==> src/rtl/pattern_detect_sched_if.sv <==
// Result channel of the pattern-detect scheduler: a valid/ready handshake
// carrying the requester index, the match count and the abort flag.
interface pattern_detect_sched_if #(
    parameter int CNT_W = 4
);
    logic             res_valid;
    logic             res_ready;
    logic [1:0]       res_id;
    logic [CNT_W-1:0] res_count;
    logic             res_abort;

    modport master (
        output res_valid,
        output res_id,
        output res_count,
        output res_abort,
        input  res_ready
    );

    modport slave (
        input  res_valid,
        input  res_id,
        input  res_count,
        input  res_abort,
        output res_ready
    );
endinterface

==> src/rtl/pattern_detect_sched.sv <==
// Round-robin scheduler that time-shares one external "01" Moore detector
// among four serial requesters. Each grant clears the detector, streams
// BURST bits of the owner's serial input through it, absorbs the detector's
// one-cycle output latency, and reports how many matches were seen. The
// owner dropping its request mid-burst ends the burst early with an abort.
module pattern_detect_sched #(
    parameter int NREQ  = 4,
    parameter int BURST = 8,
    parameter int CNT_W = 4
) (
    input  logic            clk,
    input  logic            reset,
    input  logic [NREQ-1:0] req,
    input  logic [NREQ-1:0] bit_in,
    output logic [NREQ-1:0] gnt,
    output logic            det_a,
    output logic            det_clr,
    input  logic            det_y,
    output logic            busy,
    pattern_detect_sched_if.master res
);

    localparam int ID_W  = 2;
    localparam int BIT_W = 4;

    typedef enum logic [2:0] {
        IDLE,
        CLEAR,
        RUN,
        DRAIN,
        REPORT
    } state_t;

    state_t           state_q, state_d;
    logic [ID_W-1:0]  cur_id_q, cur_id_d;
    logic [ID_W-1:0]  last_id_q, last_id_d;
    logic [BIT_W-1:0] bit_cnt_q, bit_cnt_d;
    logic [CNT_W-1:0] match_cnt_q, match_cnt_d;
    logic             abort_q, abort_d;

    logic [ID_W-1:0]  pick_id;
    logic [ID_W-1:0]  cand;
    logic             pick_found;

    // Round-robin pick: first active request after the last served requester
    // (the last served one is considered last, so a lone requester still wins).
    always_comb begin
        pick_found = 1'b0;
        pick_id    = '0;
        cand       = '0;
        for (int k = 1; k <= NREQ; k++) begin
            cand = last_id_q + ID_W'(k);
            if (!pick_found && req[cand]) begin
                pick_found = 1'b1;
                pick_id    = cand;
            end
        end
    end

    // Next-state and output decode; the detector input idles at 1 so a
    // stray 0 can never arm it outside a burst.
    always_comb begin
        state_d       = state_q;
        cur_id_d      = cur_id_q;
        last_id_d     = last_id_q;
        bit_cnt_d     = bit_cnt_q;
        match_cnt_d   = match_cnt_q;
        abort_d       = abort_q;
        gnt           = '0;
        det_a         = 1'b1;
        det_clr       = 1'b0;
        res.res_valid = 1'b0;

        unique case (state_q)
            IDLE: begin
                if (|req) begin
                    cur_id_d = pick_id;
                    state_d  = CLEAR;
                end
            end
            CLEAR: begin
                gnt         = NREQ'(1) << cur_id_q;
                det_clr     = 1'b1;
                bit_cnt_d   = '0;
                match_cnt_d = '0;
                abort_d     = 1'b0;
                state_d     = RUN;
            end
            RUN: begin
                gnt       = NREQ'(1) << cur_id_q;
                det_a     = bit_in[cur_id_q];
                bit_cnt_d = bit_cnt_q + BIT_W'(1);
                if (det_y) begin
                    match_cnt_d = match_cnt_q + CNT_W'(1);
                end
                if (!req[cur_id_q]) begin
                    abort_d = 1'b1;
                    state_d = REPORT;
                end else if (bit_cnt_q == BIT_W'(BURST - 1)) begin
                    state_d = DRAIN;
                end
            end
            DRAIN: begin
                gnt = NREQ'(1) << cur_id_q;
                if (det_y) begin
                    match_cnt_d = match_cnt_q + CNT_W'(1);
                end
                state_d = REPORT;
            end
            REPORT: begin
                res.res_valid = 1'b1;
                if (res.res_ready) begin
                    last_id_d = cur_id_q;
                    state_d   = IDLE;
                end
            end
            default: begin
                state_d = IDLE;
            end
        endcase
    end

    // State register; reset parks last_id at 3 so the first search starts at 0.
    always_ff @(posedge clk or negedge reset) begin
        if (!reset) begin
            state_q     <= IDLE;
            cur_id_q    <= '0;
            last_id_q   <= ID_W'(NREQ - 1);
            bit_cnt_q   <= '0;
            match_cnt_q <= '0;
            abort_q     <= 1'b0;
        end else begin
            state_q     <= state_d;
            cur_id_q    <= cur_id_d;
            last_id_q   <= last_id_d;
            bit_cnt_q   <= bit_cnt_d;
            match_cnt_q <= match_cnt_d;
            abort_q     <= abort_d;
        end
    end

    assign busy          = (state_q != IDLE);
    assign res.res_id    = cur_id_q;
    assign res.res_count = match_cnt_q;
    assign res.res_abort = abort_q;

endmodule

==> src/flat_wrapper.sv <==
// flat-port wrapper written by rule: the top's interface ports become plain ports
module pattern_detect_sched_flat 
#(
    parameter int NREQ  = 4,
    parameter int BURST = 8,
    parameter int CNT_W = 4
)
  (clk, reset, req, bit_in, gnt, det_a, det_clr, det_y, busy, res_res_valid, res_res_id, res_res_count, res_res_abort, res_res_ready);
  pattern_detect_sched_if #(.CNT_W(CNT_W)) res_i ();
  input  logic clk;
  input  logic reset;
  input  logic [NREQ-1:0] req;
  input  logic [NREQ-1:0] bit_in;
  output logic [NREQ-1:0] gnt;
  output logic det_a;
  output logic det_clr;
  input  logic det_y;
  output logic busy;
  output wire logic [$bits(res_i.res_valid)-1:0] res_res_valid;
  output wire logic [$bits(res_i.res_id)-1:0] res_res_id;
  output wire logic [$bits(res_i.res_count)-1:0] res_res_count;
  output wire logic [$bits(res_i.res_abort)-1:0] res_res_abort;
  input wire logic [$bits(res_i.res_ready)-1:0] res_res_ready;
  assign res_res_valid = res_i.res_valid;
  assign res_res_id = res_i.res_id;
  assign res_res_count = res_i.res_count;
  assign res_res_abort = res_i.res_abort;
  assign res_i.res_ready = res_res_ready;
  pattern_detect_sched #(.NREQ(NREQ), .BURST(BURST), .CNT_W(CNT_W)) u_core (.clk(clk), .reset(reset), .req(req), .bit_in(bit_in), .gnt(gnt), .det_a(det_a), .det_clr(det_clr), .det_y(det_y), .busy(busy), .res(res_i));
endmodule
==> config.mk <==
export PLATFORM = asap7
export DESIGN_NAME = pattern_detect_sched_flat
export DESIGN_NICKNAME = d
export VERILOG_FILES = /design/src/rtl/pattern_detect_sched_if.sv /design/src/rtl/pattern_detect_sched.sv /design/src/flat_wrapper.sv
export SDC_FILE = /design/constraint.sdc
export NUM_CORES = 1
export LEC_CHECK = 0
export BUFFER_PORTS_ARGS = -buffer_cell BUFx3_ASAP7_75t_R
export CAP_MARGIN = 10
export CORE_ASPECT_RATIO = 1.2
export CORE_MARGIN = 1
export CORE_UTILIZATION = 30
export CORNER = BC
export DETAILED_ROUTE_END_ITERATION = 7
export HOLD_SLACK_MARGIN = 5.0
export PLACE_DENSITY = 0.52
export SLEW_MARGIN = 10
export SYNTH_ARGS = -nofsm -noshare
export SYNTH_HDL_FRONTEND = slang
export SYNTH_SLANG_ARGS = --single-unit
==> constraint.sdc <==
# times in ps, capacitances in fF
create_clock -name clk -period 150 [get_ports clk]
set_input_delay 22.5 -clock clk [delete_from_list [all_inputs] [get_ports clk]]
set_output_delay 22.5 -clock clk [all_outputs]
set_load 5 [all_outputs]
==> results of run 1 <==
cells in the final DEF, fill, tap and decap left out, drive strengths merged, types with 2 or more instances in the layout:
| cell type | Yosys | layout |
|---|---|---|
| TIEHI | 1 | 16 |
| BUF | 5 | 66 |
| OAI21 | 6 | 6 |
| NOR2 | 5 | 5 |
| OA211 | 6 | 6 |
| AND2 | 4 | 4 |
| OR4 | 2 | 2 |
| DFFASRHQN | 16 | 16 |
| AOI21 | 3 | 3 |
| AO32 | 2 | 2 |
| XNOR2 | 2 | 2 |
| OA31 | 2 | 2 |
| NAND2 | 10 | 10 |
| OAI22 | 2 | 2 |
| AND3 | 9 | 9 |
| OA21 | 5 | 5 |
| INV | 23 | 23 |
| AO221 | 2 | 2 |
| OR3 | 7 | 7 |
| AO21 | 6 | 6 |
per-layer routing:
layer,up-vias,wire length [microns],GRT usage
M1,553,-,-
M2,732,120,0.09593
M3,48,194,0.1207
M4,16,22,0.02072
M5,0,9,0.01652
M6,0,0,0
M7,-,0,0
cell families (layout without fill, tap and decap cells):
logic type	after synthesis	in the layout	synth area share
simple gates	39	39	0.2226
compound gates	36	36	0.2741
buf+inv	28	89	0.09752
flops	16	16	0.3827
xor+xnor	2	2	0.02024
other cells	1	16	0.002760
sequential cells by signal (all words and copies together) (netlist names):
name / flops
u_core.bit_cnt_q: 4
u_core.last_id_q: 2
u_core.res.res_abort: 1
u_core.res.res_count: 4
u_core.res.res_id: 2
u_core.state_q: 3
power by group through the flow:
stage | Sequential (mW) | Combinational (mW) | Clock (mW)
after floorplan | 0.302 | 0.575 | 0
after global routing | 0.297 | 1.04 | 0.117
after global placement | 0.304 | 0.827 | 0
after CTS | 0.293 | 1.01 | 0.112
final | 0.292 | 1.01 | 0.110
after detailed placement | 0.306 | 0.835 | 0
layout make-up:
cell class              instances  area share
flip-flops and latches         16      0.2463
repair buffers                 62      0.2528
multi-input cells              77      0.3440
inverters                      23     0.04381
clock buffers                   4     0.01599
well taps                      58     0.06868
tie cells                      16     0.02842
worst paths after layout:
kind	depth (start not counted)	endpoint	from
max in group asynchronous	3	u_core.last_id_q[1]	reset
min	3	u_core.res.res_abort	reset
min in group clk	4	u_core.state_q[2]	res_res_ready
max reg2reg	5	u_core.res.res_count[3]	u_core.state_q[2]
max	5	det_a	u_core.state_q[1]
min reg2reg	1	u_core.res.res_abort	u_core.res.res_abort
through the flow:
step | hold slack (ps) | utilization | setup TNS [ps] | cell area, sq um | worst slack, ps
after CTS | 15.98 | 0.4771 | -342.6 | 24.61 | -34.10
after global placement | 26.45 | 0.4257 | -16.91 | 21.96 | -3.973
final | 15.20 | 0.4774 | -309.2 | 24.63 | -32.67
after floorplan | -3.292 | - | -13.62 | 16.65 | -9.244
after detailed placement | 26.02 | 0.4257 | -26.03 | 21.96 | -6.887
after global routing | 14.76 | 0.4774 | -417.0 | 24.63 | -38.87
critical path, stage by stage, from the launching register on:
cell	delay, ps
DFFASRHQNx1_ASAP7_75t_R	53
INVx1_ASAP7_75t_R	13
AND3x1_ASAP7_75t_R	21
BUFx6f_ASAP7_75t_R	15
OAI21x1_ASAP7_75t_R	7
BUFx3_ASAP7_75t_R	17
repair_timing:
item	4_1_cts	5_1_grt
hold buffers	3	0
setup buffers	12	0
hold endpoints to repair	17	0
pin swaps	18	12
resized for setup	26	1
setup endpoints to repair	17	24
==> run summary, run 1 <==
By startpoint and endpoint, the worst setup path is classified as reg2out. STA classifies the critical path endpoint as an output pin. The most common cell in the synthesized netlist is INVx1_ASAP7_75t_R. The number of rows in the core area is 29. The cell internal power dissipation came out at 835.8 uW. The count of buffers from port buffering is 26. The number of instances in the synthesized netlist came out at 122. The number of standard cells in the final layout excluding fillers is 256. Counting instances in the post-synthesis netlist gives the leading cell types as 22 x INVx1_ASAP7_75t_R, 16 x DFFASRHQNx1_ASAP7_75t_R, 10 x NAND2x1_ASAP7_75t_R. In the post-route analysis, the smallest setup slack over all paths is -32.67 ps. The multi-input combinational cells in the finished layout cover a total of 8.471 sq um. The synthesized design contains 16 register bits. The total clock buffers created by CTS came out at 3. In this run the tightest slew margin relative to its limit is 0.8267. The setup-violating endpoint count in the final report is 19. The final clock period utilization by the worst path is 1.218.

The source-to-sink clock delay at the later pin of the worst-skew pair came out at 33 ps. Derived from the worst setup path, the maximum achievable clock frequency is 5474 MHz. At the worst endpoint, the required time is 128 ps. TritonCTS built the clock tree. Dividing the detail-routed wire length by the instance count gives 1.355 microns.

Of all cell types, the one taking the most synthesized area is DFFASRHQNx1_ASAP7_75t_R. The via count of the first global-routing pass is roughly 1,400. In this run the mean area of a mapped cell was 0.1299 sq um. The number of remaining DRC errors is 0. The maximum clock skew at final layout is 2.382 ps. The first global-routing pass estimated 581 microns of wire. The shortest period the worst path allows is ~180 ps. The antenna diode count came out at 0.

The proportion of total power due to net switching came out at 0.4069. The cell area power density came out at 57,220 mW/mm^2. The initial utilization of the core area, before any placement, comes to 0.3072.

The post-synthesis to final-layout area growth came out at 55.39%. The per-cell via count in the routed design came out at 5.270. The post-route total power came out at 1.409 mW.

The overall die height is roughly 10 microns. By area the synthesized netlist is led by DFFASRHQNx1_ASAP7_75t_R 38%, INVx1_ASAP7_75t_R 6.1%, NAND2x1_ASAP7_75t_R 5.5%, AND3x1_ASAP7_75t_R 5.0%, OA211x2_ASAP7_75t_R 4.4%. Counting along the longest clock path gives a buffer depth of 2. After clock tree synthesis, the clock-pin slew on the worst setup and hold paths is 22 ps. The total overflow reported by the global router is 0.

At the end of the flow, the number of nets in the layout was around 210. The standard cell core area came out at 51.58 sq um. The number of hold violations in the final report is 0. The sequential cell area fraction in the yosys report came out at 0.3827.

In the synthesized netlist the dominant register cell turns out to be DFFASRHQNx1_ASAP7_75t_R. The number of iterations in the first detailed-routing pass came out at 3. The number of clock sinks is 16. The number of design-rule violations left by the first detailed-router iteration came out at 30. The depth of the CTS H-tree is 1.

In this run the count of I/O pins placed on the die edge is 27. The floorplan die area came out at around 86 sq um. Of the total power, registers draw 0.207. The max-slew violation count is 0. Across the run, the number of max-cap violations was 0. The via total after detailed routing is 1,349. IR analysis of the VDD net gives a maximum drop of 0.007992 V. The number of distinct library cell variants in the gate-level netlist after synthesis came out at 28.

In this run the cell area of the synthesized design comes to 15.85 sq um. The die width is 8.635 microns. For the pin with the worst max-slew slack, the measured transition is between 50 and 60 ps. Setup repair after global routing could not meet its margin everywhere.

The root buffer cell chosen for the clock tree is BUFx2_ASAP7_75t_R. The count of antenna-violating nets left after detailed routing is 0. The share of total power dissipated in the clock network is 0.078. The largest net degree at the start of global routing came out at 17.

The worst-case register-to-register setup slack is -13 ps. Of the cells placed in the final design, the portion with a size suffix greater than 1 is 0.4848. In this run the worst hold path is classified as in2async. The net switching power came out at 573.3 uW.

The cell count after placement is 237. The fraction of post-synthesis cell area in the top cell type by area is 0.3827. The register area came out at 6.065 sq um. The HPWL after detailed placement came out at 281.1 microns. The flow ran to the end, but the final reports show violations. For this run, the total global-route usage over all layers was measured as 0.05268. The kind of launch point of the worst setup path is a register.

The checks that failed: negative setup slack. The endpoint arrival time on the critical path is 160 ps. The number of fill cells in the layout came out at 297. The share of synthesized flip-flops with an asynchronous set or reset came out at 1.000. In this run the worst path has a maximum fanout of 4. Summed over all layers, the routed wires come to 347 microns. The warning count from the yosys run is 1.

At the end of routability-driven placement, the weighted congestion stood at roughly 0.49. For this design the static power due to leakage is 14.35 nW. The portion of total power attributed to combinational logic is 0.715.
(Power assumes the default switching activity.)
==> inputs of run 2 (changes only) <==
==> constraint.sdc (replaced) <==
# times in ps, capacitances in fF
create_clock -name clk -period 150 [get_ports clk]
set_input_delay 7.5 -clock clk [delete_from_list [all_inputs] [get_ports clk]]
set_output_delay 7.5 -clock clk [all_outputs]
set_load 5 [all_outputs]
==> run 2 against run 1 <==
Net effect:
- the flow still finishes with violations (negative setup slack)
- worst hold slack lost 6.0 ps
- non-clock buffer count grew 5
- combinational power is essentially flat
- clock-buffer cell count shrank 1
- maximum frequency grew 9.3%
- final cell count grew 1.6%
- total power shrank 0.50%
- flip-flop and latch count is the same
- critical path depth shrank 1
- sequential share of layout area shrank 0.16 points
==> run summary, run 2 (synthesis results as in run 1) <==
The run finished, with violations left. The final reports fail on negative setup slack. The clock transition at the registers of the reported paths is 20 ps (-2 ps).

The final design instance area without fill came out at 24.79 sq um (+0.65%). The shortest period the worst path allows is 167.2 ps (-15.49 ps). The total overflow reported by the global router is 0 (unchanged).

The total global-route track usage was 0.05495 (+0.002268). The number of clock sinks is 16 (unchanged). The number of iterations in the first detailed-routing pass is 2 (-1).

Setup repair after global routing could not meet its margin everywhere. The fmax is 5982 MHz (+9.3%). Leaving out fill and tap cells, the most frequent cell in the layout is BUFx3_ASAP7_75t_R. The first-pass GRT wire length came to 597 microns (+2.8%).

The floorplan die area is 86.02 sq um (unchanged). The clock root buffer is BUFx2_ASAP7_75t_R. The setup-violating endpoint count in the final report came out at 16 (-3). The count of antenna-violating nets left after detailed routing is 0 (unchanged).

The source-to-sink clock delay at the later pin of the worst-skew pair came out at 32 ps (about the same). The number of rows in the core area came to 29 (unchanged). The per-cell via count in the routed design came out at 5.377 (+2.0%). The number of buffers on the longest clock path is 2 (unchanged). The starting utilization of the core area is 0.3072 (unchanged). The post-route setup TNS came to -180.1 ps (+129.1 ps). The maximum clock skew at final layout came out at 2.231 ps (-0.1504 ps). The number of fill cells in the layout is 281 (-5.4%). The maximum ir drop on the vdd rail came out at 0.008230 V (+3.0%). The final worst-path setup slack was -17.18 ps (+15.49 ps). The HPWL after detailed placement came out at 282.5 microns (+0.50%). The number of hold violations in the final report came out at 0 (unchanged). The detailed-route wire length per cell came out at 1.435 microns (+5.8%). The utilization of the core after routing is 0.4805 (+0.003109).

The number of design-rule violations left by the first detailed-router iteration came out at 23 (-23%). The endpoint arrival time on the critical path came out at 160 ps (about the same). The critical path is of the reg2out type. The standard cell core area came to 51.58 sq um (unchanged).

The largest net degree at the start of global routing came out at 17 (unchanged). The antenna diode count is 0 (unchanged). STA classifies the critical path startpoint as a register.

The depth of the CTS H-tree is 1 (unchanged). The max-cap violation count is 0 (unchanged). The cell area power density was 56,570 mW/mm^2 (-1.1%). The overall die height came to 9.962 microns (unchanged). The area of placed instances is 21.67 sq um (-1.3%). The total clock buffers created by CTS is 3 (unchanged).

The number of nets at the end of the flow came out at 216 (+2.4%). The hold slack came out at 9.202 ps (-5.998 ps). The via total after detailed routing is 1,398 (+3.6%). STA classifies the critical path endpoint as an output pin. Leaving out fill and tap cells, the most frequent cells in the layout are 49 x BUFx3_ASAP7_75t_R, 20 x INVx1_ASAP7_75t_R, 16 x DFFASRHQNx1_ASAP7_75t_R, 16 x TIEHIx1_ASAP7_75t_R. The via count of the first global-routing pass came to 1,395 (-0.072%). TritonCTS built the clock tree. The count of buffers from port buffering is 26 (unchanged).

The die width is 8.635 microns (unchanged). The path class of the tightest hold or removal check is in2reg. The post-synthesis to final-layout area growth is 56.40%. The fraction of final layout cells sized beyond drive strength 1 came out at 0.4950 (+0.01020). The number of remaining DRC errors was 0 (unchanged). The max-slew violation count is 0 (unchanged). The weighted congestion at the end of routability-driven global placement is 0.4919 (+1.2%).

The measured slew at the worst slew-check pin came out at 57.34 ps (+1.894 ps). The reported leakage power is 14.24 nW (-0.76%). The required time of the critical path is 143 ps (+15 ps). The worst slew slack as a fraction of its limit is 0.8208 (-0.005920). The highest fanout seen on the critical path is 5 (+1). The final clock period utilization by the worst path was 1.115 (-0.1033).

The sum of routed wire length over all layers was 373 microns (+7.5%). The number of top-level pins came to 27 (unchanged).
[run 2: changes by cell type in the layout (fill, tap and decap cells not counted), sizes merged]
| cell | previous run | this run |
|---|---|---|
| BUF | 66 | 70 |
[run 2: worst max-delay path, cell delays in order (launching register included)]
cell,delay (ps)
DFFASRHQNx1_ASAP7_75t_R,54
NAND2x1_ASAP7_75t_R,18
AND2x4_ASAP7_75t_R,18
AND3x1_ASAP7_75t_R,19
BUFx3_ASAP7_75t_R,17
[run 2: path summary, 6_finish.rpt]
path / startpoint / endpoint / slack (ps) / depth (start not counted)
worst max register to register: u_core.state_q[0] / u_core.last_id_q[1] / -14 / 6
min in group asynchronous: reset / u_core.bit_cnt_q[3] / 13 / 4
worst min register to register: u_core.res.res_abort / u_core.res.res_abort / 40 / 1
worst max-delay path: u_core.state_q[0] / gnt[3] / -17 / 4
max in group asynchronous: reset / u_core.last_id_q[1] / 104 / 4
worst min-delay path: req[2] / u_core.res.res_id[1] / 9 / 3
[run 2: where the power goes]
group          internal [mW]  switching, mW
Combinational          0.566          0.471
Clock                 0.0273         0.0496
Sequential             0.228         0.0604
Total                  0.822          0.581
[run 2: per-layer routing]
metal  track usage  routed length (microns)  up-vias
M2          0.1016                      132      769
M6               0                        0        0
M3          0.1207                      197       49
M4         0.02119                       26       18
M1               -                        -      562
M5         0.02302                       16        0
M7               0                        0        -
[run 2: final cells by class]
cell class / instances / area [sq um] / share of cell area
Timing Repair Buffer: 67 / 6.415 / 0.2588
Tap cell: 58 / 1.691 / 0.06824
Tie cell: 16 / 0.6998 / 0.02824
Multi-Input combinational cell: 77 / 8.631 / 0.3482
Sequential cell: 16 / 6.065 / 0.2447
Clock buffer: 3 / 0.2187 / 0.008824
Inverter: 23 / 1.064 / 0.04294
[run 2: through the flow]
stage	cells	total power, mW	worst slack, ps
final	260	1.402	-17.18
after detailed placement	235	1.113	1.190
after CTS	258	1.381	-18.09
after floorplan	137	0.8770	-9.244
after global routing	260	1.450	-24.26
after global placement	235	1.102	2.165
[run 2: what timing repair did]
action / 4_1_cts / 5_1_grt
setup buffers: 14 / 2
pin swaps: 14 / 7
gates resized for setup: 26 / 4
hold buffers: 6 / 0
endpoints found under the setup margin: 13 / 19
endpoints found under the hold margin: 19 / 0
==> inputs of run 3 (changes only) <==
--- a/config.mk
+++ b/config.mk
@@ -5,6 +5,7 @@
 export SDC_FILE = /design/constraint.sdc
 export NUM_CORES = 1
 export LEC_CHECK = 0
+export ABC_AREA = 1
 export BUFFER_PORTS_ARGS = -buffer_cell BUFx3_ASAP7_75t_R
 export CAP_MARGIN = 10
 export CORE_ASPECT_RATIO = 1.2
==> run 3 against run 2 <==
Net effect:
- the flow still finishes with violations (negative setup slack)
- register-to-register slack lost 19 ps
- maximum frequency decreased by 12%
- area after synthesis rose by 16%
- cell area grew 19%
- via count grew 11%
- synthesized cell count grew 30%
- final cell count up 17%
- critical endpoint is now det_a
==> run summary, run 3 <==
The overall die height is 10.59 microns (+6.3%). The largest net degree at the start of global routing is 17 (unchanged). The maximum clock skew at final layout is 2.039 ps (-0.1926 ps). The number of instances in the synthesized netlist came out at 158 (+30%). The worst hold path terminates at u_core.res.res_count[1].

The cell depth of the worst hold path is 4 (+1). In this run the most critical hold path is launched from det_y. The end of the worst register-to-register path is u_core.state_q[0]. TritonCTS built the clock tree. The HPWL after detailed placement is 310.5 microns (+9.9%).

The measured slew at the worst slew-check pin is 55.32 ps (-2.025 ps). The shortest period the worst path allows was 190.0 ps (+22.79 ps). The synthesized cell area came out at 18.44 sq um (+16%).

The fraction of post-synthesis cell area in the top cell type by area is 0.3289 (-0.05385). The number of clock sinks came out at 16 (unchanged). The share of synthesized flip-flops with an asynchronous set or reset is 1.000 (unchanged). The number of distinct library cell variants in the gate-level netlist after synthesis was 24 (-14%). The weighted congestion at the end of routability-driven global placement is 0.5310 (+7.9%). STA classifies the critical path endpoint as an output pin.

The routed wire length on M3 is 218 microns (+11%). The root buffer cell chosen for the clock tree is BUFx2_ASAP7_75t_R. The startpoint identified for the worst register-to-register timing path is u_core.res.res_id[0]. The total overflow reported by the global router is 0 (unchanged). The delay of the slowest cell on the worst path came out at 45 ps (-9 ps). The first-pass GRT wire length came out at 680 microns (+14%).

The number of nets at the end of the flow is 256 (+19%). The worst-path cell with the longest stage delay is DFFASRHQNx1_ASAP7_75t_R. The worst slew slack as a fraction of its limit is 0.8271 (+0.006328).

The fmax is 5264 MHz (-12%). The endpoint arrival time on the critical path is 182 ps (+23 ps). The maximum ir drop on the vdd rail came out at 0.009902 V (+20%). The number of rows in the core area is 31 (+6.9%). The depth of the worst register-to-register path is 9 (+3).

The setup-violating endpoint count in the final report came to 22 (+6). The worst-case register-to-register setup slack is -33 ps (-19 ps). Leaving out fill and tap cells, the most frequent cell in the layout is BUFx3_ASAP7_75t_R. The total clock buffers created by CTS came out at 3 (unchanged).

The prevailing post-synth register cell is DFFASRHQNx1_ASAP7_75t_R. The checks that failed: negative setup slack. The mean instance size in the synthesized netlist is 0.1167 sq um (-10%). STA classifies the critical path startpoint as a register. The standard cell core area came out at 59.66 sq um (+16%).

The via count of the first global-routing pass is 1,560 (+12%). The warning count from the yosys run came out at 1 (unchanged). The reported leakage power is 18.47 nW (+30%). The synthesized design spends more area on one cell type than any other, namely DFFASRHQNx1_ASAP7_75t_R.

The total global-route track usage is 0.05443 (-0.0005215). The source-to-sink clock delay at the later pin of the worst-skew pair is 32 ps (about the same). The die width came out at 9.157 microns (+6.0%).

The cell type group with the largest total delay on the critical path is buffers and inverters. The sum of routed wire length over all layers is 403 microns (+8.0%). The max-slew violation count came out at 0 (unchanged). Ranked by instance count, the synthesized netlist is headed by 28 x INVx1_ASAP7_75t_R, 21 x NAND2x1_ASAP7_75t_R, 20 x NOR2x1_ASAP7_75t_R.

The max-cap violation count is 0 (unchanged). The hold slack is 8.044 ps (-1.157 ps). The count of buffers from port buffering came out at 26 (unchanged). The area of placed instances came out at 25.76 sq um (+19%). The footprint of the multi-input gates came to 11.85 sq um (+37%). The final worst-path setup slack came out at -39.97 ps (-22.79 ps). The number of iterations in the first detailed-routing pass is 3 (+1).

The most instantiated library cell after synthesis is INVx1_ASAP7_75t_R. The number of storage elements in the synthesis netlist is 16 (unchanged). The number of top-level pins is 27 (unchanged).

The wire length the detailed router placed on M2 is 155 microns (+17%). The post-route total power came to 1.861 mW (+33%). The cell area power density is 62,970 mW/mm^2 (+11%). The depth of the CTS H-tree was 1 (unchanged).

The number of hold violations in the final report came out at 0 (unchanged). Counting stages on the worst path, the most repeated cell is BUFx6f_ASAP7_75t_R. The count of buffering cells on the critical path with inverters included came out at 4 (+3). The highest fanout seen on the critical path is 4 (-1). The final clock period utilization by the worst path came out at 1.266 (+0.1519). The critical path is of the reg2out type.

The via total after detailed routing is 1,545 (+11%). The required time of the critical path came out at 143 ps (about the same). The number of design-rule violations left by the first detailed-router iteration came out at 9 (-61%).

The detailed-route wire length per cell is 1.321 microns (-7.9%). The length of routed M4 wiring came out at 14 microns (-46%). The post-synthesis to final-layout area growth came out at 60.23%. Leaving out fill and tap cells, the most frequent cells in the layout are 48 x BUFx3_ASAP7_75t_R, 20 x INVx1_ASAP7_75t_R, 17 x BUFx6f_ASAP7_75t_R. The starting utilization of the core area came to 0.3091 (+0.001920). The clock transition at the registers of the reported paths came to 21 ps (about the same). The register area came out at 6.065 sq um (unchanged). The final design instance area without fill is 29.55 sq um (+19%). Yosys attributes the largest share of cell area to DFFASRHQNx1_ASAP7_75t_R 33%, NAND2x1_ASAP7_75t_R 10%, NOR2x1_ASAP7_75t_R 9.5%, INVx1_ASAP7_75t_R 6.6%, AND3x1_ASAP7_75t_R 6.2%. The signal on the critical path passes through BUFx6f -> INVx4 -> NOR2x2 -> BUFx3 -> AO21x1 -> OR4x2 -> BUFx6f. The run finished, with violations left. The number of fill cells in the layout is 331 (+18%).

The floorplan die area came out at 96.95 sq um (+13%). The antenna diode count is 0 (unchanged). The worst hold path belongs to the class in2reg. The number of buffers on the longest clock path came out at 2 (unchanged). The number of remaining DRC errors is 0 (unchanged). The fraction of final layout cells sized beyond drive strength 1 came to 0.5021 (+0.007008). The count of antenna-violating nets left after detailed routing came out at 0 (unchanged).

Setup repair after global routing could not meet its margin everywhere. The sequential cell area fraction in the yosys report was 0.3289 (-0.05385). The per-cell via count in the routed design is 5.066 (-5.8%).
==> run 3: cell count changes after synthesis, sizes merged, moves of 3 or more <==
| cell | previous run | this run |
|---|---|---|
| NOR2 | 5 | 21 |
| NAND2 | 10 | 23 |
| INV | 23 | 31 |
| AND2 | 4 | 11 |
| OR3 | 7 | 0 |
| OA211 | 6 | 0 |
| AND3 | 9 | 13 |
| AOI21 | 3 | 7 |
| OAI21 | 6 | 9 |
==> run 3: routing by layer <==
metal / global-route usage / share of wire / vias up
M7: 0 / 0 / -
M6: 0 / 0 / 0
M4: 0.01278 / 0.035 / 18
M1: - / - / 648
M3: 0.1197 / 0.54 / 41
M2: 0.1082 / 0.38 / 838
M5: 0.02214 / 0.035 / 0
==> run 3: what timing repair did <==
item	CTS	global route
gates cloned	1	0
resized for setup	36	21
endpoints found under the hold margin	19	0
setup buffers	6	4
hold buffers	5	0
pin swaps	17	22
setup endpoints to repair	15	23
==> run 3: worst max path at each step <==
stage               depth (start not counted)              endpoint  slack (ps)                 start
finish                                      7                 det_a         -40  u_core.res.res_id[0]
global route                                7                 det_a         -47  u_core.res.res_id[0]
CTS                                         7                 det_a         -41  u_core.res.res_id[0]
detailed placement                         10  u_core.res.res_id[0]         -22   u_core.last_id_q[0]
global placement                           10  u_core.res.res_id[0]         -21   u_core.last_id_q[0]
floorplan                                   8  u_core.res.res_id[0]         -29   u_core.last_id_q[0]
==> run 3: worst reg2reg max path: cells and delay by family, from the launching register on <==
| kind | cells | stage delay [ps] |
|---|---|---|
| buffers and inverters | 3 | 42 |
| and+or+nand+nor | 5 | 77 |
| DFF | 1 | 45 |
| AOI/OAI and AO/OA | 1 | 8 |
==> run 3: cells by family (layout without fill, tap and decap cells) <==
kind of cell,after synthesis,count (layout),share of synthesized area
buffers and inverters,35,105,0.1059
AOI/OAI and AO/OA,32,32,0.1881
xor gates and xnor gates,1,1,0.008696
and+or+nand+nor,73,73,0.3660
other,1,16,0.002372
DFF,16,16,0.3289
==> run 3: through the flow <==
step                TNS [ps]  std cells    util  setup slack [ps]
global route          -486.6        305  0.4954            -46.90
finish                -374.8        305  0.4954            -39.97
CTS                   -340.4        302  0.4761            -41.10
detailed placement    -67.45        286  0.4318            -22.26
floorplan             -58.93        173       -            -28.80
global placement      -68.87        286  0.4318            -20.80
==> run 3: area by class of cell <==
type,count,area share
Clock buffer,4,0.01332
Inverter,31,0.05723
Multi-Input combinational cell,106,0.4011
Sequential cell,16,0.2052
Tap cell,62,0.06117
Tie cell,16,0.02368
Timing Repair Buffer,70,0.2383
==> run 3: power breakdown <==
group / switching (mW) / internal, mW / leakage, nW
clock network: 0.0516 / 0.0569 / 0.283
registers: 0.0440 / 0.220 / 1.74
logic: 0.755 / 0.733 / 16.4
